<file path="config.mk">
export PLATFORM = ihp-sg13g2
export DESIGN_NAME = csi2_pkt_handler_mw
export DESIGN_NICKNAME = d
export VERILOG_FILES = /design/src/rtl/csi2_pkg.sv /design/src/rtl/csi2_crc16_bytes.sv /design/src/rtl/csi2_pkt_handler_mw.sv
export SDC_FILE = /design/constraint.sdc
export NUM_CORES = 1
export LEC_CHECK = 0
export BUFFER_PORTS_ARGS = -buffer_cell sg13g2_buf_1
export CORE_MARGIN = 35
export CORE_UTILIZATION = 45
export CTS_CLUSTER_SIZE = 4
export DETAILED_ROUTE_END_ITERATION = 16
export PLACE_DENSITY = 0.73
export SYNTH_ARGS = -nofsm -noshare
export SYNTH_HDL_FRONTEND = slang
export SYNTH_SLANG_ARGS = --single-unit
export TNS_END_PERCENT = 30
</file>
<file path="constraint.sdc">
create_clock -name clk_i -period 1.7 [get_ports clk_i]
set_clock_uncertainty 0.1 [all_clocks]
set_input_delay 0 -clock clk_i [delete_from_list [all_inputs] [get_ports clk_i]]
set_output_delay 0 -clock clk_i [all_outputs]
set_load 0.02 [all_outputs]
</file>
<file path="src/rtl/csi2_pkg.sv">
// csi2_pkg: shared CSI-2 header layout, FSM states and CRC-16 constants.
package csi2_pkg;
  localparam logic [5:0] DT_LONG_MIN = 6'h10;
  localparam logic [15:0] CRC_INIT = 16'hFFFF;
  localparam logic [15:0] CRC_POLY = 16'h8408;
  typedef struct packed {
    logic [1:0] vc;
    logic [5:0] dt;
    logic [15:0] wc;
    logic [7:0] ecc;
  } csi2_hdr_t;
  typedef enum logic [1:0] {IDLE, PAYLOAD, CRC, DROP} state_t;
endpackage

</file>
<file path="src/rtl/csi2_crc16_bytes.sv">
// csi2_crc16_bytes: reflected CRC-16 update over up to BYTES byte-enabled bytes (present only with CSI2_PKT_CRC_EN).
`ifdef CSI2_PKT_CRC_EN
module csi2_crc16_bytes
  import csi2_pkg::*;
#(
  parameter int BYTES = 4
) (
  input  logic [15:0]        crc_in,
  input  logic [8*BYTES-1:0] data,
  input  logic [BYTES-1:0]   be,
  output logic [15:0]        crc
);
  always_comb begin
    crc = crc_in;
    for (int b = 0; b < BYTES; b++)
      if (be[b]) begin
        crc = crc ^ {8'h00, data[8*b +: 8]};
        for (int k = 0; k < 8; k++) crc = crc[0] ? ((crc >> 1) ^ CRC_POLY) : (crc >> 1);
      end
  end
endmodule
`endif

</file>
<file path="src/rtl/csi2_pkt_handler_mw.sv">
// csi2_pkt_handler_mw: CSI-2 header decode, short/long split, payload streaming with byte enables and VC filter.
// Define CSI2_PKT_CRC_EN to check the payload CRC-16; otherwise CRC bytes are only counted.
module csi2_pkt_handler_mw
  import csi2_pkg::*;
#(
  parameter int DATA_W = 32,
  parameter logic [3:0] VC_MASK = 4'hF
) (
  input  logic                clk_i,
  input  logic                rst_n_i,
  input  logic                sync_i,
  input  logic                valid_i,
  input  logic [DATA_W-1:0]   data_i,
  input  logic                error_i,
  input  logic                error_corrected_i,
  output logic                short_pkt_valid_o,
  output logic [1:0]          short_pkt_v_channel_o,
  output logic [5:0]          short_pkt_data_type_o,
  output logic [15:0]         short_pkt_data_field_o,
  output logic                long_pkt_header_valid_o,
  output logic [1:0]          long_pkt_v_channel_o,
  output logic [5:0]          long_pkt_data_type_o,
  output logic [15:0]         long_pkt_word_cnt_o,
  output logic [DATA_W-1:0]   long_pkt_payload_o,
  output logic                long_pkt_payload_valid_o,
  output logic [DATA_W/8-1:0] long_pkt_payload_be_o,
  output logic                long_pkt_payload_last_o,
  output logic                pkt_done_o,
  output logic                hdr_err_o,
  output logic                crc_err_o
);
  localparam int BYTES = DATA_W / 8;
  state_t state, st, nxt;
  csi2_hdr_t hdr;
  logic [16:0] rem, rem_in, rem_nx, avail, p, left, c, crc_in, crc_nx;
  logic [1:0] crc_left;
  logic [2:0] hoff;
  logic [DATA_W-1:0] pl;
  logic [BYTES-1:0] pbe;
  logic bad, hdr_go, short_go, long_hdr, long_go, fin, vc_ok, vc_en, pay_go, unused_ecc;
  assign unused_ecc = ^hdr.ecc;
  // Each word is split into payload bytes first, then CRC bytes; in IDLE only bytes above the header count.
  always_comb begin
    st = (sync_i && state != IDLE) ? IDLE : state;
    hdr = csi2_hdr_t'(data_i[31:0]);
    bad = error_i && !error_corrected_i;
    hdr_go = valid_i && st == IDLE;
    short_go = hdr_go && !bad && hdr.dt < DT_LONG_MIN;
    long_hdr = hdr_go && !bad && hdr.dt >= DT_LONG_MIN;
    long_go = long_hdr || (valid_i && (st == PAYLOAD || st == CRC));
    hoff = (st == IDLE) ? 3'd4 : 3'd0;
    avail = 17'(BYTES) - {14'd0, hoff};
    rem_in = (st == IDLE) ? {1'b0, hdr.wc} : (st == PAYLOAD) ? rem : 17'd0;
    crc_in = (st == CRC) ? {15'd0, crc_left} : 17'd2;
    p = (rem_in > avail) ? avail : rem_in;
    left = avail - p;
    c = (crc_in > left) ? left : crc_in;
    rem_nx = rem_in - p;
    crc_nx = crc_in - c;
    fin = long_go && rem_nx == 17'd0 && crc_nx == 17'd0;
    vc_ok = (st == IDLE) ? VC_MASK[hdr.vc] : vc_en;
    pay_go = long_go && p != 17'd0 && vc_ok;
    pl = data_i >> {hoff, 3'b000};
    pbe = BYTES'((17'd1 << p) - 17'd1);
    nxt = (!valid_i || st == DROP) ? st : (hdr_go && bad) ? DROP : (short_go || fin) ? IDLE :
          (rem_nx != 17'd0) ? PAYLOAD : CRC;
  end
`ifdef CSI2_PKT_CRC_EN
  logic [15:0] crc_q, crc_cur, crc_upd, rx_crc, rx_full;
  assign crc_cur = (st == IDLE) ? CRC_INIT : crc_q;
  csi2_crc16_bytes #(.BYTES(BYTES)) u_crc (.crc_in(crc_cur), .data(pl), .be(pbe), .crc(crc_upd));
  // Received CRC may straddle two words; merge bytes present now with those captured earlier.
  always_comb begin
    rx_full = rx_crc;
    for (int i = 0; i < 2; i++)
      if (i >= 2 - int'(crc_in) && i < 2 - int'(crc_in) + int'(c))
        rx_full[8*i +: 8] = 8'(data_i >> (8 * (int'(hoff) + int'(p) + i + int'(crc_in) - 2)));
  end
  always_ff @(posedge clk_i or negedge rst_n_i) begin
    if (!rst_n_i) begin
      crc_q <= CRC_INIT;
      rx_crc <= '0;
    end else if (long_go) begin
      crc_q <= crc_upd;
      rx_crc <= rx_full;
    end
  end
`endif
  always_ff @(posedge clk_i or negedge rst_n_i) begin
    if (!rst_n_i) begin
      state <= IDLE;
      rem <= '0;
      crc_left <= '0;
      vc_en <= 1'b0;
      short_pkt_valid_o <= 1'b0;
      short_pkt_v_channel_o <= '0;
      short_pkt_data_type_o <= '0;
      short_pkt_data_field_o <= '0;
      long_pkt_header_valid_o <= 1'b0;
      long_pkt_v_channel_o <= '0;
      long_pkt_data_type_o <= '0;
      long_pkt_word_cnt_o <= '0;
      long_pkt_payload_o <= '0;
      long_pkt_payload_valid_o <= 1'b0;
      long_pkt_payload_be_o <= '0;
      long_pkt_payload_last_o <= 1'b0;
      pkt_done_o <= 1'b0;
      hdr_err_o <= 1'b0;
      crc_err_o <= 1'b0;
    end else begin
      state <= nxt;
      if (long_go) begin
        rem <= rem_nx;
        crc_left <= 2'(crc_nx);
      end
      if (long_hdr) vc_en <= VC_MASK[hdr.vc];
      short_pkt_valid_o <= short_go && VC_MASK[hdr.vc];
      if (short_go) begin
        short_pkt_v_channel_o <= hdr.vc;
        short_pkt_data_type_o <= hdr.dt;
        short_pkt_data_field_o <= hdr.wc;
      end
      long_pkt_header_valid_o <= long_hdr && VC_MASK[hdr.vc];
      if (long_hdr) begin
        long_pkt_v_channel_o <= hdr.vc;
        long_pkt_data_type_o <= hdr.dt;
        long_pkt_word_cnt_o <= hdr.wc;
      end
      long_pkt_payload_o <= pl;
      long_pkt_payload_valid_o <= pay_go;
      long_pkt_payload_be_o <= pay_go ? pbe : '0;
      long_pkt_payload_last_o <= pay_go && rem_nx == 17'd0;
      pkt_done_o <= short_go || fin;
      hdr_err_o <= hdr_go && bad;
`ifdef CSI2_PKT_CRC_EN
      crc_err_o <= fin && crc_upd != rx_full;
`else
      crc_err_o <= 1'b0;
`endif
    end
  end
endmodule

</file>
==> reports/qor.yml, run 1 <==
drt:
  drtPass1Iterations: 4
  wl_metal3_um: 9530
  dr_wl_metal4_um: 786
  metal2_length_um: 10600
  wl_per_cell_um: 32.5
  routed-via-count: 3996
  drt-initial-drc-count: 244
  ant_nets: 0
  vias_per_cell: 6.21
  drc: 0
  wirelength_um: 20900
synth:
  synth.distinct_cells: 35
  synth_top_area_cell: "dfrbpq_1"
  netlist_instances: 418
  ys.warnings.count: 1
  synth_top_area_share: 0.617
  synth_commonest_cells: "dfrbpq_1, mux2_1, and2_1, nand2_1, o21ai_1"
  yosysMostFrequentCell: "dfrbpq_1"
  yosysSeqAreaShare: 0.617
  syn_area_per_cell_um2: 20.7
  syn_area_mm2: 0.00865
  ys_seq_elements: 109
  synthTopCellsByArea: "dfrbpq_1, mux2_1, and2_1"
  syn_nets: 456
  synth_ff_type: "dfrbpq_1"
power:
  power_density_mw_per_mm2: 600
  vdd_ir_drop_max_uv: 6160
  static-leakage-power_nw: 538
  total_power_mw: 6.53
setup_path:
  worstSetupPathType: "flip-flop to flip-flop"
  cp_max_fo: 6
  r2r_cells: 8
  start_kind: "flip-flop"
  crit_chain: "buf_1 > nand2b_1 > a21oi_1 > nor4_2 > and3_2 > nand4_1 > xnor2_1 > o21ai_1"
  critPathCaptureType: "flip-flop"
  r2r_setup_slack_ps: 60
  slowest_stage: "nor4_2"
  arrival_ps: 1750
  slowest_delay_ps: 240
  required_ps: 1810
  crit-reg2reg-launch: "state[0]$_DFF_PN0_"
  reg2reg_to: "rem[13]$_DFFE_PN0P_"
clock_network:
  cts_root_buffer: "buf_4"
  clockBufferDepth: 2
  htreeDepth: 4
  numCtsBuffers: 17
  clk_latency_ps: 340
  clk_pin_slew_ps: 40
  tritoncts: "built"
  clock_sinks: 109
min_path:
  min_from: "data_i[2]"
  holdPathEnd: "long_pkt_payload_o[2]$_DFF_PN0_"
  hold_path.class: "primary input to flip-flop"
  hold_depth: 3
run_status:
  violations: "max-fanout violations"
  status: "complete, but fails checks"
final_layout:
  multi_input_area_mm2: 0.00298
  register_area_mm2: 0.00534
  drive_above_1_share: 0.0731
  n_antenna_cell: 0
  final_core_util: 0.595
  areaGrowthSynthToFinish_pct: 25.7
  final_nets: 680
  fill_cells: 920
  final_cells: 643
die:
  io_pins: 129
  tap_cells: 0
  core_area_mm2: 0.0183
  start_util: 0.473
  rows: 35
  dieArea_mm2: 0.0435
  die_w_um: 209
  fp.dieH_um: 209
timing:
  slew_violations: 0
  min_period_ps: 1640
  drv_fanout: 1
  timing.slew.headroom: 0.896
  tightest_slew_ps: 262
  hold-worst-slack_ps: 74.2
  fmax_mhz: 611
  rsz0062_at_grt: "yes"
  hold_viol_final: 0
  finalSetupViolations: 0
  timing.final.crit_share: 0.963
global_route:
  grt_usage: 0.0634
  grt_pass1_vias: 4114
  grt_max_degree: 17
  antenna_found_initial: 0
  grt_pass1_wl_um: 30700
  grt-ovfl-total: 0
place:
  gp_congestion: 0.579
  dpl.cell_count: 581
  post-dp-hpwl_um: 16500
  io_buffers: 127
run:
  cap_viol_max_count: 0
[per-stage QoR]
| stage | TNS, ps | setup WS [ps] | area [um2] |
|---|---|---|---|
| detailed placement | 0 | 27.8 | 9780 |
| global route | -31.5 | -16.8 | 10900 |
| global placement | 0 | 97.9 | 9780 |
| floorplan | 0 | 133 | 8650 |
| finish | 0 | 63.7 | 10900 |
| CTS | 0 | 16.6 | 10800 |
[area by class of cell]
| type | instances | area share |
|---|---|---|
| sequential | 109 | 0.491 |
| clock buffer | 17 | 0.0360 |
| clock inverter | 3 | 0.00150 |
| timing repair buffer | 228 | 0.188 |
| inverter | 16 | 0.00934 |
| tie | 1 | 0.000667 |
| multi-input combinational | 269 | 0.274 |
[cells in the final DEF (no fill, tap or decap), drive strengths merged, types with 3 or more instances in the layout]
cell type,count
o21ai,25
a21oi,25
a22oi,18
xnor2,4
dlygate4sd3,38
and2,36
nor2b,3
nand3b,3
nor3,12
nand2,25
or2,8
a221oi,6
nand2b,5
nand3,15
nor2,22
buf,207
nand4,3
inv,19
a21o,6
mux2,40
nor4,4
dfrbpq,109
and3,4
[flip-flops by register name, summed over array words and instances, names as in the netlist]
signal,count
long_pkt_data_type_o,6
long_pkt_payload_last_o,1
short_pkt_v_channel_o,2
long_pkt_v_channel_o,2
long_pkt_word_cnt_o,16
short_pkt_data_type_o,6
state,2
hdr_err_o,1
vc_en,1
short_pkt_valid_o,1
rem,17
short_pkt_data_field_o,16
pkt_done_o,1
long_pkt_payload_be_o,4
long_pkt_header_valid_o,1
long_pkt_payload_o,32
[report_power, final]
part	switching, mW	internal [mW]
clock network	0.580	0.716
logic	0.640	0.444
registers	0.161	3.98
total	1.38	5.14
[cell families after synthesis]
kind of cell | count (synthesis) | share of synthesized area
AO/OA/AOI/OAI | 80 | 0.0951
XOR/XNOR | 5 | 0.00839
buffers and inverters | 39 | 0.0409
flip-flops | 109 | 0.617
multiplexers | 40 | 0.0839
other | 1 | 0.000839
AND/OR/NAND/NOR | 144 | 0.154
[routing by layer]
layer	GRT usage	up-vias	share of wire
Metal3	0.101	122	0.46
Metal1	-	1995	-
Metal4	0	2	0.038
Metal5	0	-	0.00067
Metal2	0.159	1877	0.51
[worst max-delay path by stage]
stage                                        endpoint               start  slack [ps]
floorplan                         rem[10]$_DFFE_PN0P_  state[0]$_DFF_PN0_         130
global placement    long_pkt_payload_last_o$_DFF_PN0_  state[0]$_DFF_PN0_         100
detailed placement  long_pkt_payload_last_o$_DFF_PN0_  state[0]$_DFF_PN0_          30
CTS                 long_pkt_payload_last_o$_DFF_PN0_  state[0]$_DFF_PN0_          20
global route                       rem[2]$_DFFE_PN0P_  state[0]$_DFF_PN0_         -20
finish                            rem[13]$_DFFE_PN0P_  state[0]$_DFF_PN0_          60
[critical path: cells and delay by family (launching register included)]
kind,cells,cell delay (ps)
DFF,1,220
buffers and inverters,1,120
xor gates and xnor gates,1,140
AOI/OAI and AO/OA,2,180
and+or+nand+nor,4,750
[timing repair]
action,CTS,global route
endpoints found under the hold margin,93,0
setup buffers,0,4
hold buffers,38,0
setup endpoints to repair,0,21
resized for setup,0,9
No activity file was read; power rests on OpenSTA's default activity.
==> run 2: changes to the inputs <==
--- a/config.mk
+++ b/config.mk
@@ -5,13 +5,14 @@
 export SDC_FILE = /design/constraint.sdc
 export NUM_CORES = 1
 export LEC_CHECK = 0
-export BUFFER_PORTS_ARGS = -buffer_cell sg13g2_buf_1
-export CORE_MARGIN = 35
+export BUFFER_PORTS_ARGS = -buffer_cell sg13g2_buf_2
+export CORE_MARGIN = 22
 export CORE_UTILIZATION = 45
 export CTS_CLUSTER_SIZE = 4
 export DETAILED_ROUTE_END_ITERATION = 16
 export PLACE_DENSITY = 0.73
 export SYNTH_ARGS = -nofsm -noshare
 export SYNTH_HDL_FRONTEND = slang
+export SYNTH_HIERARCHICAL = 1
 export SYNTH_SLANG_ARGS = --single-unit
 export TNS_END_PERCENT = 30
==> reports/qor.yml, run 2 <==
setup_path:
  required_ps: 1830  # +20 ps
  arrival_ps: 1760  # about the same
  cp_max_fo: 8  # +2
  cp.buffers_inverters: 2  # +1
  r2r_setup_slack_ps: 70  # about the same
  crit_top_cell: "a21oi_1"
  crit_chain: "buf_2 > nor2b_2 > nand3_1 > a221oi_1 > buf_1 > a21oi_1 > o21ai_1 > a21oi_1 > a21o_1"
  start_kind: "flip-flop"
  crit_family: "compound AO/OA/AOI/OAI gates"
  worstSetupPathType: "flip-flop to flip-flop"
  slowest_delay_ps: 240  # about the same
  critPathCaptureType: "flip-flop"
  r2r_cells: 9  # +1
  crit-reg2reg-launch: "state[0]$_DFF_PN0_"
  slowest_stage: "a221oi_1"
  reg2reg_to: "rem[8]$_DFFE_PN0P_"
clock_network:
  clk_pin_slew_ps: 40  # about the same
  numCtsBuffers: 17  # unchanged
  clk_latency_ps: 350  # about the same
  cts_root_buffer: "buf_4"
  htreeDepth: 4  # unchanged
  tritoncts: "built"
  clock_sinks: 109  # unchanged
  clockBufferDepth: 2  # unchanged
synth:
  synth_commonest_cells: "dfrbpq_1, mux2_1, and2_1, nand2_1, o21ai_1"
  yosysSeqAreaShare: 0.617  # unchanged
  synth_top_area_share: 0.617  # unchanged
  syn_area_per_cell_um2: 20.7  # unchanged
  yosysMostFrequentCell: "dfrbpq_1"
  ys_seq_elements: 109  # unchanged
  synth_top_area_cell: "dfrbpq_1"
  synthTopCellsByArea: "dfrbpq_1, mux2_1, and2_1"
  netlist_instances: 418  # unchanged
  synth.distinct_cells: 35  # unchanged
  syn_nets: 456  # unchanged
  syn_area_mm2: 0.00865  # unchanged
  ys.warnings.count: 3  # +2
  synth_ff_type: "dfrbpq_1"
global_route:
  grt-ovfl-total: 0  # unchanged
  grt_max_degree: 17  # unchanged
  grt_pass1_vias: 4057  # -1.4%
  antenna_found_initial: 0  # unchanged
  grt_usage: 0.0805  # +0.0171
  grt_pass1_wl_um: 29800  # -3.0%
power:
  swShare: 0.212  # +0.000239
  switchingPower_mw: 1.40  # +1.4%
  vdd_ir_drop_max_uv: 4590  # -25%
  power_density_mw_per_mm2: 595  # -0.80%
  total_power_mw: 6.61  # +1.3%
  internal_power_mw: 5.21  # +1.3%
  p_comb_frac: 0.173  # +0.007
  pwr-share-clk: 0.199  # about the same
  static-leakage-power_nw: 566  # +5.2%
  power.share.sequential: 0.628  # -0.007
die:
  fp.dieH_um: 183  # -12%
  tap_cells: 0  # unchanged
  start_util: 0.460  # -0.0131
  core_area_mm2: 0.0188  # +2.9%
  dieArea_mm2: 0.0334  # -23%
  die_w_um: 183  # -12%
  rows: 36  # +2.9%
  io_pins: 129  # unchanged
run_status:
  violations: "max-fanout violations"
  status: "complete, but fails checks"
final_layout:
  areaGrowthSynthToFinish_pct: 28.4
  n_antenna_cell: 0  # unchanged
  multi_input_area_mm2: 0.00298  # +0.12%
  final_cells: 645  # +0.31%
  fill_cells: 945  # +2.7%
  final_common_cell: "buf_2"
  largest_register: "long_pkt_payload_o"
  final_nets: 682  # +0.29%
  final_cell_mix: "buf_2, dfrbpq_1, buf_1"
  drive_above_1_share: 0.265  # +0.192
  largest_register_ffs: 32  # unchanged
  reg_top3: "long_pkt_payload_o x32, rem x17"
  finish.instance_area_mm2: 0.0111  # +2.1%
  register_area_mm2: 0.00534  # about the same
timing:
  timing.slew.headroom: 0.889  # -0.00630
  fmax_mhz: 614  # +0.47%
  hold_viol_final: 0  # unchanged
  min_period_ps: 1630  # -7.62 ps
  finalSetupViolations: 0  # unchanged
  tightest_slew_ps: 278  # +15.8 ps
  drv_fanout: 1  # unchanged
  slew_violations: 0  # unchanged
  setup_ws_ps: 71.3  # +7.62 ps
  rsz0062_at_grt: "yes"
  timing.final.crit_share: 0.958  # -0.00448
drt:
  drtPass1Iterations: 4  # unchanged
  vias_per_cell: 6.26  # +0.79%
  wirelength_um: 20000  # -4.1%
  drc: 0  # unchanged
  wl_per_cell_um: 31.1  # -4.4%
  ant_nets: 0  # unchanged
  routed-via-count: 4040  # +1.1%
  drt-initial-drc-count: 269  # +10%
min_path:
  hold_path.class: "primary input to flip-flop"
  min_from: "data_i[7]"
  holdPathEnd: "long_pkt_payload_o[7]$_DFF_PN0_"
  hold_depth: 3  # unchanged
place:
  gp_congestion: 0.582  # +0.62%
  pre_cts_ws_ps: -1.41  # -29.2 ps
  place_area_mm2: 0.00999  # +2.2%
  io_buffers: 127  # unchanged
  dpl.cell_count: 581  # unchanged
  post-dp-hpwl_um: 14900  # -9.7%
run:
  cap_viol_max_count: 0  # unchanged
-- run 2: cell families (layout without fill, tap and decap cells) --
| family | after synthesis | after routing | share of synthesized area |
|---|---|---|---|
| flops | 109 | 109 | 0.617 |
| buf+inv | 39 | 266 | 0.0409 |
| xor+xnor | 5 | 5 | 0.00839 |
| other cells | 1 | 1 | 0.000839 |
| simple gates | 144 | 144 | 0.154 |
| compound gates | 80 | 80 | 0.0951 |
| mux | 40 | 40 | 0.0839 |
-- run 2: repair_timing --
action | CTS | global route
hold buffers | 39 | 0
endpoints found under the hold margin | 113 | 0
setup endpoints to repair | 2 | 21
gates resized for setup | 2 | 8
setup buffers | 1 | 4
pin swaps | 1 | 4
-- run 2: layout make-up --
cell class | count | share of cell area
sequential | 109 | 0.481
multi-input combinational | 269 | 0.268
timing repair buffer | 230 | 0.204
clock buffer | 17 | 0.0353
inverter | 16 | 0.00931
clock inverter | 3 | 0.00147
tie | 1 | 0.000653
-- run 2: worst min-delay path, stage by stage --
cell           delay, ps
dlygate4sd3_1        360
buf_2                 70
and2_1                60
-- run 2: worst max-delay path by stage --
| stage | endpoint | from | cells past startpoint |
|---|---|---|---|
| finish | rem[8]$_DFFE_PN0P_ | state[0]$_DFF_PN0_ | 9 |
| global route | long_pkt_payload_be_o[1]$_DFF_PN0_ | state[1]$_DFF_PN0_ | 7 |
| CTS | long_pkt_payload_last_o$_DFF_PN0_ | state[1]$_DFF_PN0_ | 9 |
| detailed placement | long_pkt_payload_last_o$_DFF_PN0_ | state[0]$_DFF_PN0_ | 8 |
| global placement | rem[13]$_DFFE_PN0P_ | state[1]$_DFF_PN0_ | 8 |
| floorplan | rem[10]$_DFFE_PN0P_ | state[0]$_DFF_PN0_ | 11 |
-- run 2: per-layer routing --
| metal | global-route usage | up-vias | part of all wire | wire length, um |
|---|---|---|---|---|
| Metal3 | 0.121 | 99 | 0.43 | 8570 |
| Metal5 | 0 | - | 0 | 0 |
| Metal1 | - | 2001 | - | - |
| Metal2 | 0.212 | 1940 | 0.55 | 10900 |
| Metal4 | 0 | 0 | 0.027 | 531 |
-- run 2: stage by stage --
step           hold slack [ps]  setup TNS (ps)   util
2_1_floorplan            -13.5               0      -
3_3_place_gp              51.5               0  0.531
3_5_place_dp              53.5           -1.41  0.531
4_1_cts                   62.0               0  0.587
5_1_grt                   47.3           -9.87  0.591
6_report                  79.5               0  0.591
-- run 2: power by group through the flow --
| stage | Combinational (mW) | Clock (mW) | Sequential (mW) |
|---|---|---|---|
| 2_1_floorplan | 0.443 | 0 | 4.32 |
| 3_3_place_gp | 1.05 | 0 | 4.17 |
| 3_5_place_dp | 1.07 | 0 | 4.18 |
| 4_1_cts | 1.14 | 1.34 | 4.15 |
| 5_1_grt | 1.23 | 1.43 | 4.18 |
| 6_report | 1.14 | 1.32 | 4.16 |
